`config.mk`:
```
export PLATFORM = ihp-sg13g2
export DESIGN_NAME = fp32_accum
export DESIGN_NICKNAME = d
export VERILOG_FILES = /design/src/rtl/fp32_accum.sv
export SDC_FILE = /design/constraint.sdc
export NUM_CORES = 1
export LEC_CHECK = 0
export BUFFER_PORTS_ARGS = -buffer_cell sg13g2_buf_2
export CAP_MARGIN = 20
export CORE_ASPECT_RATIO = 1.75
export CORE_MARGIN = 22
export CORE_UTILIZATION = 43
export DETAILED_ROUTE_END_ITERATION = 8
export PLACE_DENSITY_LB_ADDON = 0.05
export SLEW_MARGIN = 0
export SYNTH_ARGS = -nofsm -noshare
export SYNTH_HDL_FRONTEND = slang
export SYNTH_SLANG_ARGS = --single-unit
```
`constraint.sdc`:
```
create_clock -name clk -period 3.26 [get_ports clk]
set_input_delay 0.652 -clock clk [delete_from_list [all_inputs] [get_ports clk]]
set_output_delay 0.652 -clock clk [all_outputs]
set_load 0.01 [all_outputs]
```
`src/rtl/fp32_accum.sv`:
```
// Sequential fp32 accumulator: ALIGN -> ADD -> NORM datapath per element, round-toward-zero,
// no sticky bit, denormals flushed, canonical NaN. Result held in DONE until out_ready_i.
module fp32_accum (
  input  logic        clk,
  input  logic        rst_n,
  input  logic        clr_i,
  input  logic [31:0] in_i,
  input  logic        in_valid_i,
  input  logic        in_last_i,
  output logic        in_ready_o,
  output logic [31:0] out_o,
  output logic        out_valid_o,
  input  logic        out_ready_i
);

  localparam logic [31:0] QNAN = 32'h7FC00000;

  typedef enum logic [2:0] {IDLE, ALIGN, ADD, NORM, DONE} state_e;

  state_e      state_q;
  logic [31:0] acc_q, op_q, out_q, spec_val_q;
  logic        last_q, spec_q;
  logic [26:0] ma_q, mb_q;
  logic        sa_q, sb_q, sgn_q;
  logic [7:0]  exp_q;
  logic [27:0] sum_q;

  // unpack + align (ALIGN state)
  logic        sa, sb;
  logic [7:0]  ea, eb, diff, exp_d;
  logic [22:0] fa, fb;
  logic        a_nan, b_nan, a_inf, b_inf, spec_d;
  logic [31:0] spec_val_d;
  logic [26:0] ma_raw, mb_raw, ma_d, mb_d;

  assign {sa, ea, fa} = acc_q;
  assign {sb, eb, fb} = op_q;

  always_comb begin
    a_nan  = (ea == 8'hFF) && (fa != 23'd0);
    b_nan  = (eb == 8'hFF) && (fb != 23'd0);
    a_inf  = (ea == 8'hFF) && (fa == 23'd0);
    b_inf  = (eb == 8'hFF) && (fb == 23'd0);
    ma_raw = (ea == 8'd0) ? 27'd0 : {1'b1, fa, 3'b000};
    mb_raw = (eb == 8'd0) ? 27'd0 : {1'b1, fb, 3'b000};
    spec_d = 1'b1;
    if (a_nan || b_nan)                 spec_val_d = QNAN;
    else if (a_inf && b_inf && sa != sb) spec_val_d = QNAN;
    else if (a_inf)                     spec_val_d = {sa, 8'hFF, 23'd0};
    else if (b_inf)                     spec_val_d = {sb, 8'hFF, 23'd0};
    else begin
      spec_d     = 1'b0;
      spec_val_d = 32'd0;
    end
    if (ea >= eb) begin
      diff  = ea - eb;
      exp_d = ea;
      ma_d  = ma_raw;
      mb_d  = (diff >= 8'd27) ? 27'd0 : (mb_raw >> diff);
    end else begin
      diff  = eb - ea;
      exp_d = eb;
      mb_d  = mb_raw;
      ma_d  = (diff >= 8'd27) ? 27'd0 : (ma_raw >> diff);
    end
  end

  // signed-magnitude add (ADD state)
  logic [27:0] sum_d;
  logic        sgn_d;

  always_comb begin
    if (sa_q == sb_q) begin
      sum_d = {1'b0, ma_q} + {1'b0, mb_q};
      sgn_d = sa_q;
    end else if (ma_q >= mb_q) begin
      sum_d = {1'b0, ma_q - mb_q};
      sgn_d = (ma_q == mb_q) ? 1'b0 : sa_q;
    end else begin
      sum_d = {1'b0, mb_q - ma_q};
      sgn_d = sb_q;
    end
  end

  // leading-one normalize, truncate, range check (NORM state)
  logic [4:0]  lead, sh;
  logic [27:0] norm;
  logic [9:0]  e_n;
  logic [22:0] m_n;
  logic [31:0] res_d;

  always_comb begin
    lead = 5'd0;
    for (int i = 0; i < 28; i++)
      if (sum_q[i]) lead = 5'(i);
    sh   = 5'd0;
    norm = sum_q;
    if (sum_q[27]) begin
      m_n = 23'(sum_q >> 4);
      e_n = {2'b00, exp_q} + 10'd1;
    end else begin
      sh   = 5'd26 - lead;
      norm = sum_q << sh;
      m_n  = 23'(norm >> 3);
      e_n  = {2'b00, exp_q} - {5'd0, sh};
    end
    if (spec_q)                     res_d = spec_val_q;
    else if (sum_q == 28'd0)        res_d = {sgn_q, 31'd0};
    else if (e_n[9] || e_n == 10'd0) res_d = {sgn_q, 31'd0};
    else if (e_n >= 10'd255)        res_d = {sgn_q, 8'hFF, 23'd0};
    else                            res_d = {sgn_q, e_n[7:0], m_n};
  end

  always_ff @(posedge clk or negedge rst_n) begin
    if (!rst_n) begin
      state_q    <= IDLE;
      acc_q      <= 32'd0;
      op_q       <= 32'd0;
      out_q      <= 32'd0;
      last_q     <= 1'b0;
      spec_q     <= 1'b0;
      spec_val_q <= 32'd0;
      ma_q       <= 27'd0;
      mb_q       <= 27'd0;
      sa_q       <= 1'b0;
      sb_q       <= 1'b0;
      exp_q      <= 8'd0;
      sum_q      <= 28'd0;
      sgn_q      <= 1'b0;
    end else if (clr_i) begin
      state_q <= IDLE;
      acc_q   <= 32'd0;
      out_q   <= 32'd0;
    end else begin
      case (state_q)
        IDLE: if (in_valid_i) begin
          op_q    <= in_i;
          last_q  <= in_last_i;
          state_q <= ALIGN;
        end
        ALIGN: begin
          ma_q       <= ma_d;
          mb_q       <= mb_d;
          sa_q       <= sa;
          sb_q       <= sb;
          exp_q      <= exp_d;
          spec_q     <= spec_d;
          spec_val_q <= spec_val_d;
          state_q    <= ADD;
        end
        ADD: begin
          sum_q   <= sum_d;
          sgn_q   <= sgn_d;
          state_q <= NORM;
        end
        NORM: begin
          acc_q <= res_d;
          if (last_q) begin
            out_q   <= res_d;
            state_q <= DONE;
          end else begin
            state_q <= IDLE;
          end
        end
        DONE: if (out_ready_i) begin
          acc_q   <= 32'd0;
          state_q <= IDLE;
        end
        default: state_q <= IDLE;
      endcase
    end
  end

  assign in_ready_o  = (state_q == IDLE);
  assign out_valid_o = (state_q == DONE);
  assign out_o       = out_q;

endmodule

```
==> results of run 1 <==
logic make-up (layout without fill, tap and decap cells):
kind of cell / after synthesis / in the layout / synth area share
and+or+nand+nor: 1000 / 1000 / 0.259
buffers and inverters: 456 / 513 / 0.107
other: 0 / 4 / 0
DFF: 196 / 196 / 0.291
muxes: 186 / 186 / 0.103
AOI/OAI and AO/OA: 679 / 679 / 0.206
xor gates and xnor gates: 78 / 78 / 0.0343
timing repair:
action	4_1_cts	5_1_grt
resized for setup	0	4
setup buffers	0	6
setup endpoints to repair	0	27
power breakdown:
part,switching (mW),internal [mW]
sequential,0.544,3.89
combinational,5.43,3.04
clock,0.948,2.18
total,6.93,9.12
placed cells by master (no fill, tap or decap), types with 4 or more instances in the layout:
master	Yosys	routed
nand3_1	70	70
and3_1	16	16
and2_1	55	55
buf_1	275	271
or4_1	5	5
xnor2_1	45	45
nor4_1	57	57
inv_1	100	104
nand2b_1	65	64
nand2_1	268	268
a22oi_1	81	81
nor3_1	78	78
nor2b_1	48	48
nand3b_1	10	10
or3_1	5	5
xor2_1	33	33
a21o_1	38	38
nor2_2	3	4
a21oi_1	205	204
a221oi_1	58	58
and4_1	7	7
o21ai_1	290	290
nor2_1	234	233
buf_2	47	84
or2_1	33	33
nand4_1	39	39
mux2_1	184	184
buf_16	1	49
dfrbpq_1	196	195
a21oi_2	6	7
antennanp	0	4
cell usage after synthesis, types with 7 or more instances:
master    instances
nand3b_1         10
and2_1           55
a21oi_1         205
nor2_1          234
and4_1            7
buf_4            26
or2_1            33
nand2_1         268
buf_1           275
and3_1           16
a221oi_1         58
mux2_1          184
nand3_1          70
nand2b_1         65
o21ai_1         290
nor4_1           57
nor2b_1          48
dfrbpq_1        196
a21o_1           38
xor2_1           33
nor3_1           78
a22oi_1          81
inv_1           100
xnor2_1          45
nand4_1          39
buf_2            47
critical path, delay by kind of cell (launching register included):
kind / cells / cell delay [ns]
AOI/OAI and AO/OA: 9 / 1.83
buffers and inverters: 2 / 0.44
DFF: 1 / 0.19
and+or+nand+nor: 3 / 0.51
final timing paths:
check,end,cells after the start
max,acc_q[15]$_DFFE_PN0P_,14
min,out_o[19]$_DFFE_PN0P_,2
max reg2reg,acc_q[15]$_DFFE_PN0P_,14
min reg2reg,out_o[19]$_DFFE_PN0P_,2
max in group asynchronous,acc_q[5]$_DFFE_PN0P_,5
min in group asynchronous,op_q[11]$_DFFE_PN0P_,1
layer usage:
metal,track usage,vias to the layer above
Metal2,0.345,9393
Metal3,0.144,1155
Metal1,-,9186
Metal4,0.0331,12
Metal5,0.0000990,-
cell type report:
class                   count  share of cell area
multi-input cells        1943               0.567
flip-flops and latches    196               0.273
repair buffers            359              0.0796
clock buffers              49              0.0632
inverters                 101              0.0157
clock inverters             4            0.000620
diodes                      4            0.000620
flip-flops by register name, indices dropped and copies added (netlist names):
register    count
acc_q          32
op_q           32
out_o          32
sum_q          28
ma_q           27
mb_q           27
exp_q           8
spec_val_q      3
state_q         3
last_q          1
sa_q            1
sb_q            1
sgn_q           1
==> reports/summary.txt, run 1 <==
Max-fanout violation count: 1
Sequential area share after synthesis: 0.291
Period Utilization, post-route: 0.948
Final hold vios: 0
Final Cell Area: 35100 sq um
GRT overflow: 0
Root buffer cell: buf_16
Achievable Freq: 324 MHz
GRT Total Usage: 0.124
Total power draw: 16.0 mW
Cell Pwr Density: 457 nW/um^2
Share of cells above drive strength 1: 0.0600
Clock Sinks: 196
Outcome: finished with violations
Die Ht: 411 um
Peak per-stage delay on the critical path: 0.34 ns
Final worst slack: 0.169 ns
Critical Path Start Type: flip-flop
WL Metal2: 53.3 mm
Drt pass-1 iters: 5
Syn Inst Count: 2595
Placed cell area: 32800 sq um
CTS max path bufs: 3
RSZ-0062 raised after global routing: false
Final total negative setup slack: 0 ns
CP startpoint: sum_q[9]$_DFFE_PN0P_
First-pass GRT wire length: 145 mm
Die Wd: 254 um
CP Data Required Time: 3.43 ns
Worst setup EP type: flip-flop
Total of max-cap violations: 0
Hold_buf cts: 0
Worst-path maximum fanout: 7
Max VDD drop: 0.0110 V
Skew-Pair Late Insertion Delay: 0.32 ns
Ys flop type: dfrbpq_1
Crit path DAT: 3.26 ns
CTS Buf Count: 49
Number of global-route vias before repair: 18500
Post-synth top area share: 0.291
Reg-to-reg slack, setup: 0.17 ns
CTS tree: built
Gpl congestion: 0.561
# port buffers: 71
Slew HR: 0.778
# DRC: 0
Detailed-placement wirelength estimate: 83.8 mm
Leak pwr: 2690 nW
Layout fillers: 4846
Pre-CTS WS: 0.178 ns
Routed wire length: 100 mm
Area added between synthesis and finish: 6.33%
Avg Vias per Cell: 7.43
Final setup vio count: 0
Hold WS: 0.279 ns
H-Tree Depth: 5
Worst Path Class, Setup: flip-flop to flip-flop
Top sig layer: Metal5
Wire length per cell: 37.7 um
Well-Tap Cells: 0
Finished Layout Cells: 2656
Failing checks: fanout limit
Critical R2R Launch: sum_q[9]$_DFFE_PN0P_
Largest net degree at the start of global routing: 17
Mapped Area: 33000 sq um
Synth Register Bits: 196
Clock slew seen by the registers of the worst setup and hold paths: 0.02 ns
Synth Net Count: 2633
Worst path slowest cell: o21ai_1
Worst Clk Skew: 0.0496 ns
Period minus WS final: 3.09 ns
Most used cell, CP: o21ai_1
Metal4 wire length: 13.4 mm
Worst hold start: out_o[19]$_DFFE_PN0P_
Worst-Margin Slew: 0.556 ns
Core Area: 75900 sq um
Initial antenna violation count: 2
Via count: 19700
DIE AREA: 104000 sq um
Multi-input logic area: 19900 sq um
Boundary pin count: 72
Ys Warns: 1
Final core utilization: 0.463
WL Metal3: 33.3 mm
Area leader, netlist: dfrbpq_1
Final nets: 2688
Syn_area_per_cell: 12.7 sq um
Routed Antenna Nets: 0
FF+latch area: 9600 sq um
Post-synth cell types: 39
Max-slew violation count: 0
First DRT Iteration DRCs: 1852
CP Cell Sequence: buf_1 > nor3_1 > a21o_1 > a21oi_1 > o21ai_1 > buf_1 > o21ai_1 > a22oi_1 > o21ai_1 > o21ai_1 > nor2_1 > a221oi_1 > nand2_1 > o21ai_1
Placed instance count: 2593
Rows: 96
Hold Path Class: flip-flop to flip-flop
Synth top area cells: dfrbpq_1 (29%), mux2_1 (10%), o21ai_1 (8.0%)
Starting density of the core: 0.435
Note: power is estimated with default switching activity, not from simulation.
==> inputs of run 2 (changes only) <==
--- a/config.mk
+++ b/config.mk
@@ -7,10 +7,11 @@
 export LEC_CHECK = 0
 export BUFFER_PORTS_ARGS = -buffer_cell sg13g2_buf_2
 export CAP_MARGIN = 20
-export CORE_ASPECT_RATIO = 1.75
+export CORE_ASPECT_RATIO = 1.25
 export CORE_MARGIN = 22
 export CORE_UTILIZATION = 43
 export DETAILED_ROUTE_END_ITERATION = 8
+export HOLD_SLACK_MARGIN = 0.02
 export PLACE_DENSITY_LB_ADDON = 0.05
 export SLEW_MARGIN = 0
 export SYNTH_ARGS = -nofsm -noshare
==> run 2 against run 1 <==
  * Sequential cell count unchanged
  * Core utilization decreased by 0.31 points
  * Largest cell class unchanged
  * Worst setup slack gained 0.098 ns
  * Critical endpoint is now acc_q[7]$_DFFE_PN0P_
  * Clock skew fell by 0.032 ns
  * The run still ends with fanout limit unresolved
==> reports/summary.txt, run 2 (synthesized netlist as in run 1, its figures left out) <==
Core Area: 75800 sq um (was 75900 sq um)
Finished Layout Cells: 2621 (was 2656)
Avg Vias per Cell: 7.17 (was 7.43)
Period Utilization, post-route: 0.918 (was 0.948)
Boundary pin count: 72 (unchanged)
CTS tree: built (unchanged)
Critical Path Start Type: flip-flop (unchanged)
DIE AREA: 103000 sq um (was 104000 sq um)
Routed Antenna Nets: 0 (unchanged)
Cell Pwr Density: 450 nW/um^2 (was 457 nW/um^2)
WL Metal3: 41.0 mm (was 33.3 mm)
Skew-Pair Late Insertion Delay: 0.30 ns (was 0.32 ns)
Outcome: finished with violations (unchanged)
CP Cell Sequence: nor2b_1 > o21ai_1 > a21oi_1 > o21ai_1 > nand2_1 > o21ai_1 > buf_1 > and2_1 > nor4_1 > nor4_2 > o21ai_1 > xnor2_1 > or3_1 > nand4_1 > buf_2 > o21ai_1 (was buf_1 > nor3_1 > a21o_1 > a21oi_1 > o21ai_1 > buf_1 > o21ai_1 > a22oi_1 > o21ai_1 > o21ai_1 > nor2_1 > a221oi_1 > nand2_1 > o21ai_1)
Die Ht: 354 um (was 411 um)
Max-fanout violation count: 1 (unchanged)
Max-slew violation count: 0 (unchanged)
H-Tree Depth: 5 (unchanged)
Share of cells above drive strength 1: 0.0576 (was 0.0600)
Worst-path maximum fanout: 8 (was 7)
Grt Metal2 use: 0.276 (was 0.345)
Hold_buf cts: 0 (unchanged)
RSZ-0062 raised after global routing: false (unchanged)
Hold WS: 0.279 ns (about the same)
Die Wd: 292 um (was 254 um)
Critical R2R Launch: sum_q[18]$_DFFE_PN0P_ (was sum_q[9]$_DFFE_PN0P_)
Routed wire length: 91.6 mm (was 100 mm)
Crit path DAT: 3.16 ns (was 3.26 ns)
Drt pass-1 iters: 5 (unchanged)
Leak pwr: 2710 nW (was 2690 nW)
Worst path slowest cell: nand4_1 (was o21ai_1)
Reg-to-reg slack, setup: 0.27 ns (was 0.17 ns)
Wire length per cell: 35.0 um (was 37.7 um)
Via count: 18800 (was 19700)
Delay-heaviest family, CP: simple AND/OR/NAND/NOR gates (was compound AO/OA/AOI/OAI gates)
Grt Metal4 use: 0.00625 (was 0.0331)
Buf+Inv Stages, Crit Path: 2 (unchanged)
Max VDD drop: 0.00684 V (was 0.0110 V)
GRT overflow: 0 (unchanged)
Placed instance count: 2566 (was 2593)
Final hold vios: 0 (unchanged)
First DRT Iteration DRCs: 1153 (was 1852)
Most used cell, CP: o21ai_1 (unchanged)
Clock slew seen by the registers of the worst setup and hold paths: 0.02 ns (about the same)
Final setup vio count: 0 (unchanged)
Root buffer cell: buf_16 (unchanged)
WL Metal2: 45.1 mm (was 53.3 mm)
Peak per-stage delay on the critical path: 0.35 ns (was 0.34 ns)
Well-Tap Cells: 0 (unchanged)
Diodes inserted: 0 (was 4)
Hold Path Class: flip-flop to flip-flop (unchanged)
Clock Sinks: 196 (unchanged)
Metal3 usage: 0.184 (was 0.144)
Busiest grt layer: Metal2 (unchanged)
Achievable Freq: 334 MHz (was 324 MHz)
Critical Path Sink: acc_q[7]$_DFFE_PN0P_ (was acc_q[15]$_DFFE_PN0P_)
Period minus WS final: 2.99 ns (was 3.09 ns)
Rows: 81 (was 96)
Worst-Margin Slew: 0.587 ns (was 0.556 ns)
Worst R2R Path Depth: 16 (was 14)
Starting density of the core: 0.436 (was 0.435)
CTS Buf Count: 49 (unchanged)
Gpl congestion: 0.543 (was 0.561)
GRT Total Usage: 0.115 (was 0.124)
Slew HR: 0.766 (was 0.778)
Metal4 wire length: 5.18 mm (was 13.4 mm)
Detailed-placement wirelength estimate: 76.1 mm (was 83.8 mm)
Largest net degree at the start of global routing: 17 (unchanged)
Final nets: 2657 (was 2688)
# port buffers: 71 (unchanged)
Number of global-route vias before repair: 18400 (was 18500)
Worst Path Class, Setup: flip-flop to flip-flop (unchanged)
Failing checks: fanout limit (unchanged)
CP Depth: 16 (was 14)
Worst Clk Skew: 0.0178 ns (was 0.0496 ns)
# DRC: 0 (unchanged)
Final total negative setup slack: 0 ns (unchanged)
Worst setup EP type: flip-flop (unchanged)
Commonest cells after routing, fill and taps aside: o21ai_1 (290), nand2_1 (268), buf_1 (244), nor2_1 (234), a21oi_1 (205) (was o21ai_1 (290), buf_1 (271), nand2_1 (268), nor2_1 (233), a21oi_1 (204))
CTS max path bufs: 3 (unchanged)
CP Data Required Time: 3.43 ns (about the same)
Commonest non-fill, non-tap cell in the layout: o21ai_1 (unchanged)
Total of max-cap violations: 0 (unchanged)
Area added between synthesis and finish: 5.47% (was 6.33%)
Initial antenna violation count: 0 (was 2)
CP startpoint: sum_q[18]$_DFFE_PN0P_ (was sum_q[9]$_DFFE_PN0P_)
First-pass GRT wire length: 136 mm (was 145 mm)
R2R Path End: acc_q[7]$_DFFE_PN0P_ (was acc_q[15]$_DFFE_PN0P_)
## run 2: cell count changes in the layout (fill, tap and decap cells not counted), sizes merged
| cell | before | now |
|---|---|---|
| antennanp | 4 | 0 |
| buf | 408 | 377 |
## run 2: cell type report
cell class,instances,area (sq um)
Fill cell,4790,41000
Multi-Input combinational cell,1943,19900
Sequential cell,196,9600
Timing Repair Buffer,328,2550
Clock buffer,49,2220
Inverter,101,552
Clock inverter,4,21.8
## run 2: how the worst min path moves through the flow
stage / start / to / slack [ns] / cells past startpoint
6_report: out_o[18]$_DFFE_PN0P_ / out_o[18]$_DFFE_PN0P_ / 0.28 / 2
5_1_grt: out_o[4]$_DFFE_PN0P_ / out_o[4]$_DFFE_PN0P_ / 0.30 / 2
4_1_cts: out_o[16]$_DFFE_PN0P_ / out_o[16]$_DFFE_PN0P_ / 0.28 / 2
3_5_place_dp: out_o[7]$_DFFE_PN0P_ / out_o[7]$_DFFE_PN0P_ / 0.28 / 2
3_3_place_gp: out_o[12]$_DFFE_PN0P_ / out_o[12]$_DFFE_PN0P_ / 0.27 / 2
2_1_floorplan: spec_val_q[31]$_DFFE_PN0P_ / spec_val_q[31]$_DFFE_PN0P_ / 0.26 / 2
## run 2: worst reg2reg max path, delay by kind of cell, from the launching register on
family | cells | stage delay (ns)
and+or+nand+nor | 7 | 1.17
buffers and inverters | 2 | 0.39
AOI/OAI and AO/OA | 6 | 0.84
xor gates and xnor gates | 1 | 0.18
DFF | 1 | 0.28
## run 2: where the power goes
part	internal, mW	switching, mW
registers	3.89	0.547
clock network	2.18	0.883
logic	2.92	5.26
## run 2: timing repair
action / 4_1_cts / 5_1_grt
endpoints found under the setup margin: 0 / 30
resized for setup: 0 / 0
setup buffers: 0 / 2
## run 2: layer usage
metal / vias to the layer above / share of wire
Metal1: 9107 / -
Metal5: - / 0.0032
Metal4: 17 / 0.057
Metal2: 8945 / 0.49
Metal3: 727 / 0.45
## run 2: through the flow
step	total power, mW	cell area [sq um]	setup slack [ns]	utilization
2_1_floorplan	10.1	33000	0.847	-
3_3_place_gp	12.5	32600	0.319	0.430
3_5_place_dp	12.5	32600	0.281	0.430
4_1_cts	15.6	34800	0.225	0.459
5_1_grt	16.6	34900	0.00738	0.460
6_report	15.7	34900	0.267	0.460
==> inputs of run 3 (changes only) <==
==> constraint.sdc (replaced) <==
create_clock -name clk -period 2.5 [get_ports clk]
set_input_delay 0.5 -clock clk [delete_from_list [all_inputs] [get_ports clk]]
set_output_delay 0.5 -clock clk [all_outputs]
set_load 0.01 [all_outputs]
==> run 3 against run 2 <==
  * The run ends with fanout limit, setup timing unresolved
  * Clock-buffer cell count did not move
  * Highest routed layer unchanged
  * Critical endpoint is now acc_q[0]$_DFFE_PN0P_
  * Clock power is 32% higher
  * Critical path depth is the same
  * Sequential power grew 29%
  * Routed wire length increased by 4.7%
  * Non-clock buffer count grew 365
==> reports/summary.txt, run 3 (synthesized netlist as in run 1, its figures left out) <==
Gpl congestion: 0.532 (was 0.543)
Clock Sinks: 196 (unchanged)
Achievable Freq: 390 MHz (was 334 MHz)
Rows: 81 (unchanged)
Crit path DAT: 2.73 ns (was 3.16 ns)
Placed instance count: 2826 (was 2566)
CTS max path bufs: 3 (unchanged)
Period Utilization, post-route: 1.03 (was 0.918)
Final hold vios: 0 (unchanged)
Layout fillers: 4640 (was 4790)
Drt pass-1 iters: 5 (unchanged)
Worst Clk Skew: 0.0150 ns (was 0.0178 ns)
Total of max-cap violations: 0 (unchanged)
# DRC: 0 (unchanged)
Worst path slowest cell: nand4_1 (unchanged)
Leak pwr: 2500 nW (was 2710 nW)
Commonest cells after routing, fill and taps aside: buf_1 (473), o21ai_1 (290), nand2_1 (264), nor2_1 (221), a21oi_1 (184) (was o21ai_1 (290), nand2_1 (268), buf_1 (244), nor2_1 (234), a21oi_1 (205))
Wire length per cell: 32.1 um (was 35.0 um)
GRT Total Usage: 0.117 (was 0.115)
Hold_buf cts: 0 (unchanged)
Skew-Pair Late Insertion Delay: 0.30 ns (about the same)
Clock slew seen by the registers of the worst setup and hold paths: 0.02 ns (about the same)
RSZ-0062 raised after global routing: true (was false)
First-pass GRT wire length: 139 mm (was 136 mm)
First DRT Iteration DRCs: 1444 (was 1153)
Max-slew violation count: 0 (unchanged)
CTS tree: built (unchanged)
Area added between synthesis and finish: 17.6% (was 5.47%)
Hold Path Class: flip-flop to flip-flop (unchanged)
DIE AREA: 103000 sq um (unchanged)
Hold path cells: 2 (unchanged)
Final setup vio count: 56 (was 0)
Final Cell Area: 38900 sq um (was 34900 sq um)
Final worst slack: -0.0659 ns (was 0.267 ns)
Worst R2R Path Depth: 16 (unchanged)
Commonest non-fill, non-tap cell in the layout: buf_1 (was o21ai_1)
CTS Buf Count: 49 (unchanged)
Most used cell, CP: nand4_1 (was o21ai_1)
GRT overflow: 0 (unchanged)
Via count: 20400 (was 18800)
Placed cell area: 34900 sq um (was 32600 sq um)
Final nets: 3022 (was 2657)
Peak per-stage delay on the critical path: 0.23 ns (was 0.35 ns)
CP Data Required Time: 2.66 ns (was 3.43 ns)
Largest net degree at the start of global routing: 17 (unchanged)
Final total negative setup slack: -2.24 ns (was 0 ns)
Initial antenna violation count: 0 (unchanged)
Routed Antenna Nets: 0 (unchanged)
Worst-Margin Slew: 0.492 ns (was 0.587 ns)
Number of global-route vias before repair: 19200 (was 18400)
Worst-path maximum fanout: 8 (unchanged)
Starting density of the core: 0.436 (unchanged)
# port buffers: 71 (unchanged)
Core Area: 75800 sq um (unchanged)
Die Ht: 354 um (unchanged)
Cell Pwr Density: 589 nW/um^2 (was 450 nW/um^2)
CP Cell Sequence: or2_2 > a21o_2 > a21oi_2 > o21ai_1 > a21o_2 > a221oi_1 > or3_1 > nor3_2 > nor4_2 > or2_1 > nand4_1 > nand4_1 > nand4_1 > buf_4 > buf_16 > o21ai_1 (was nor2b_1 > o21ai_1 > a21oi_1 > o21ai_1 > nand2_1 > o21ai_1 > buf_1 > and2_1 > nor4_1 > nor4_2 > o21ai_1 > xnor2_1 > or3_1 > nand4_1 > buf_2 > o21ai_1)
Boundary pin count: 72 (unchanged)
Share of cells above drive strength 1: 0.131 (was 0.0576)
Worst Path Class, Setup: flip-flop to flip-flop (unchanged)
Finished Layout Cells: 2986 (was 2621)
Outcome: finished with violations (unchanged)
Die Wd: 292 um (unchanged)
Slew HR: 0.804 (was 0.766)
Period minus WS final: 2.57 ns (was 2.99 ns)
Worst setup EP type: flip-flop (unchanged)
Max VDD drop: 0.0183 V (was 0.00684 V)
Critical Path Start Type: flip-flop (unchanged)
Failing checks: fanout limit, setup timing (was fanout limit)
Routed wire length: 95.9 mm (was 91.6 mm)
Max-fanout violation count: 1 (unchanged)
Root buffer cell: buf_16 (unchanged)
Well-Tap Cells: 0 (unchanged)
Avg Vias per Cell: 6.84 (was 7.17)
Diodes inserted: 0 (unchanged)
Detailed-placement wirelength estimate: 78.0 mm (was 76.1 mm)
H-Tree Depth: 5 (unchanged)
run 3: cell types whose count changed in the layout (fill, tap and decap cells not counted), sizes merged:
cell | previous run | this run
buf | 377 | 742
run 3: metrics by stage:
| stage | hold slack (ns) | power [mW] | utilization | setup WS [ns] |
|---|---|---|---|---|
| after floorplan | 0.262 | 13.1 | - | 0.0867 |
| after global placement | 0.272 | 17.5 | 0.460 | -0.0516 |
| after detailed placement | 0.278 | 17.5 | 0.460 | -0.0750 |
| after CTS | 0.284 | 21.7 | 0.492 | 0.00199 |
| after global routing | 0.295 | 24.2 | 0.513 | -0.233 |
| final | 0.280 | 22.9 | 0.513 | -0.0659 |
run 3: area by class of cell:
| type | count | area [sq um] | area share |
|---|---|---|---|
| Clock buffer | 49 | 2220 | 0.0572 |
| Clock inverter | 4 | 21.8 | 0.000560 |
| Multi-Input combinational cell | 1943 | 20400 | 0.524 |
| Sequential cell | 196 | 9660 | 0.248 |
| Timing Repair Buffer | 693 | 6060 | 0.156 |
| Inverter | 101 | 559 | 0.0144 |
run 3: path summary, 6_finish.rpt:
kind | from | end | slack (ns)
max | sum_q[2]$_DFFE_PN0P_ | acc_q[0]$_DFFE_PN0P_ | -0.07
min | out_o[19]$_DFFE_PN0P_ | out_o[19]$_DFFE_PN0P_ | 0.28
max reg2reg | sum_q[2]$_DFFE_PN0P_ | acc_q[0]$_DFFE_PN0P_ | -0.07
min reg2reg | out_o[19]$_DFFE_PN0P_ | out_o[19]$_DFFE_PN0P_ | 0.28
max in group asynchronous | rst_n | mb_q[25]$_DFFE_PN0P_ | 1.33
min in group asynchronous | rst_n | acc_q[8]$_DFFE_PN0P_ | 0.44
run 3: critical path: cells and delay by family (launching register included):
kind	cells	cell delay (ns)
AO/OA/AOI/OAI	6	0.76
flip-flops	1	0.18
AND/OR/NAND/NOR	8	1.24
buffers and inverters	2	0.24
run 3: what timing repair did:
item                                    4_1_cts  5_1_grt
endpoints found under the setup margin       26      131
gates resized for setup                       9      164
setup buffers                                 8      120
endpoints found under the hold margin         0        0
pin swaps                                     4      115
run 3: routing by layer:
metal   GRT usage  wire length, um  vias up
Metal3      0.182            41100      795
Metal4    0.00543             6080       23
Metal2      0.288            48300     9725
Metal5    0.00176              468        -
Metal1          -                -     9871
run 3: where the power goes:
part           total (mW)  internal (mW)  switching [mW]
clock                4.04           2.84            1.20
combinational        13.1           5.63            7.52
sequential           5.72           5.10           0.615
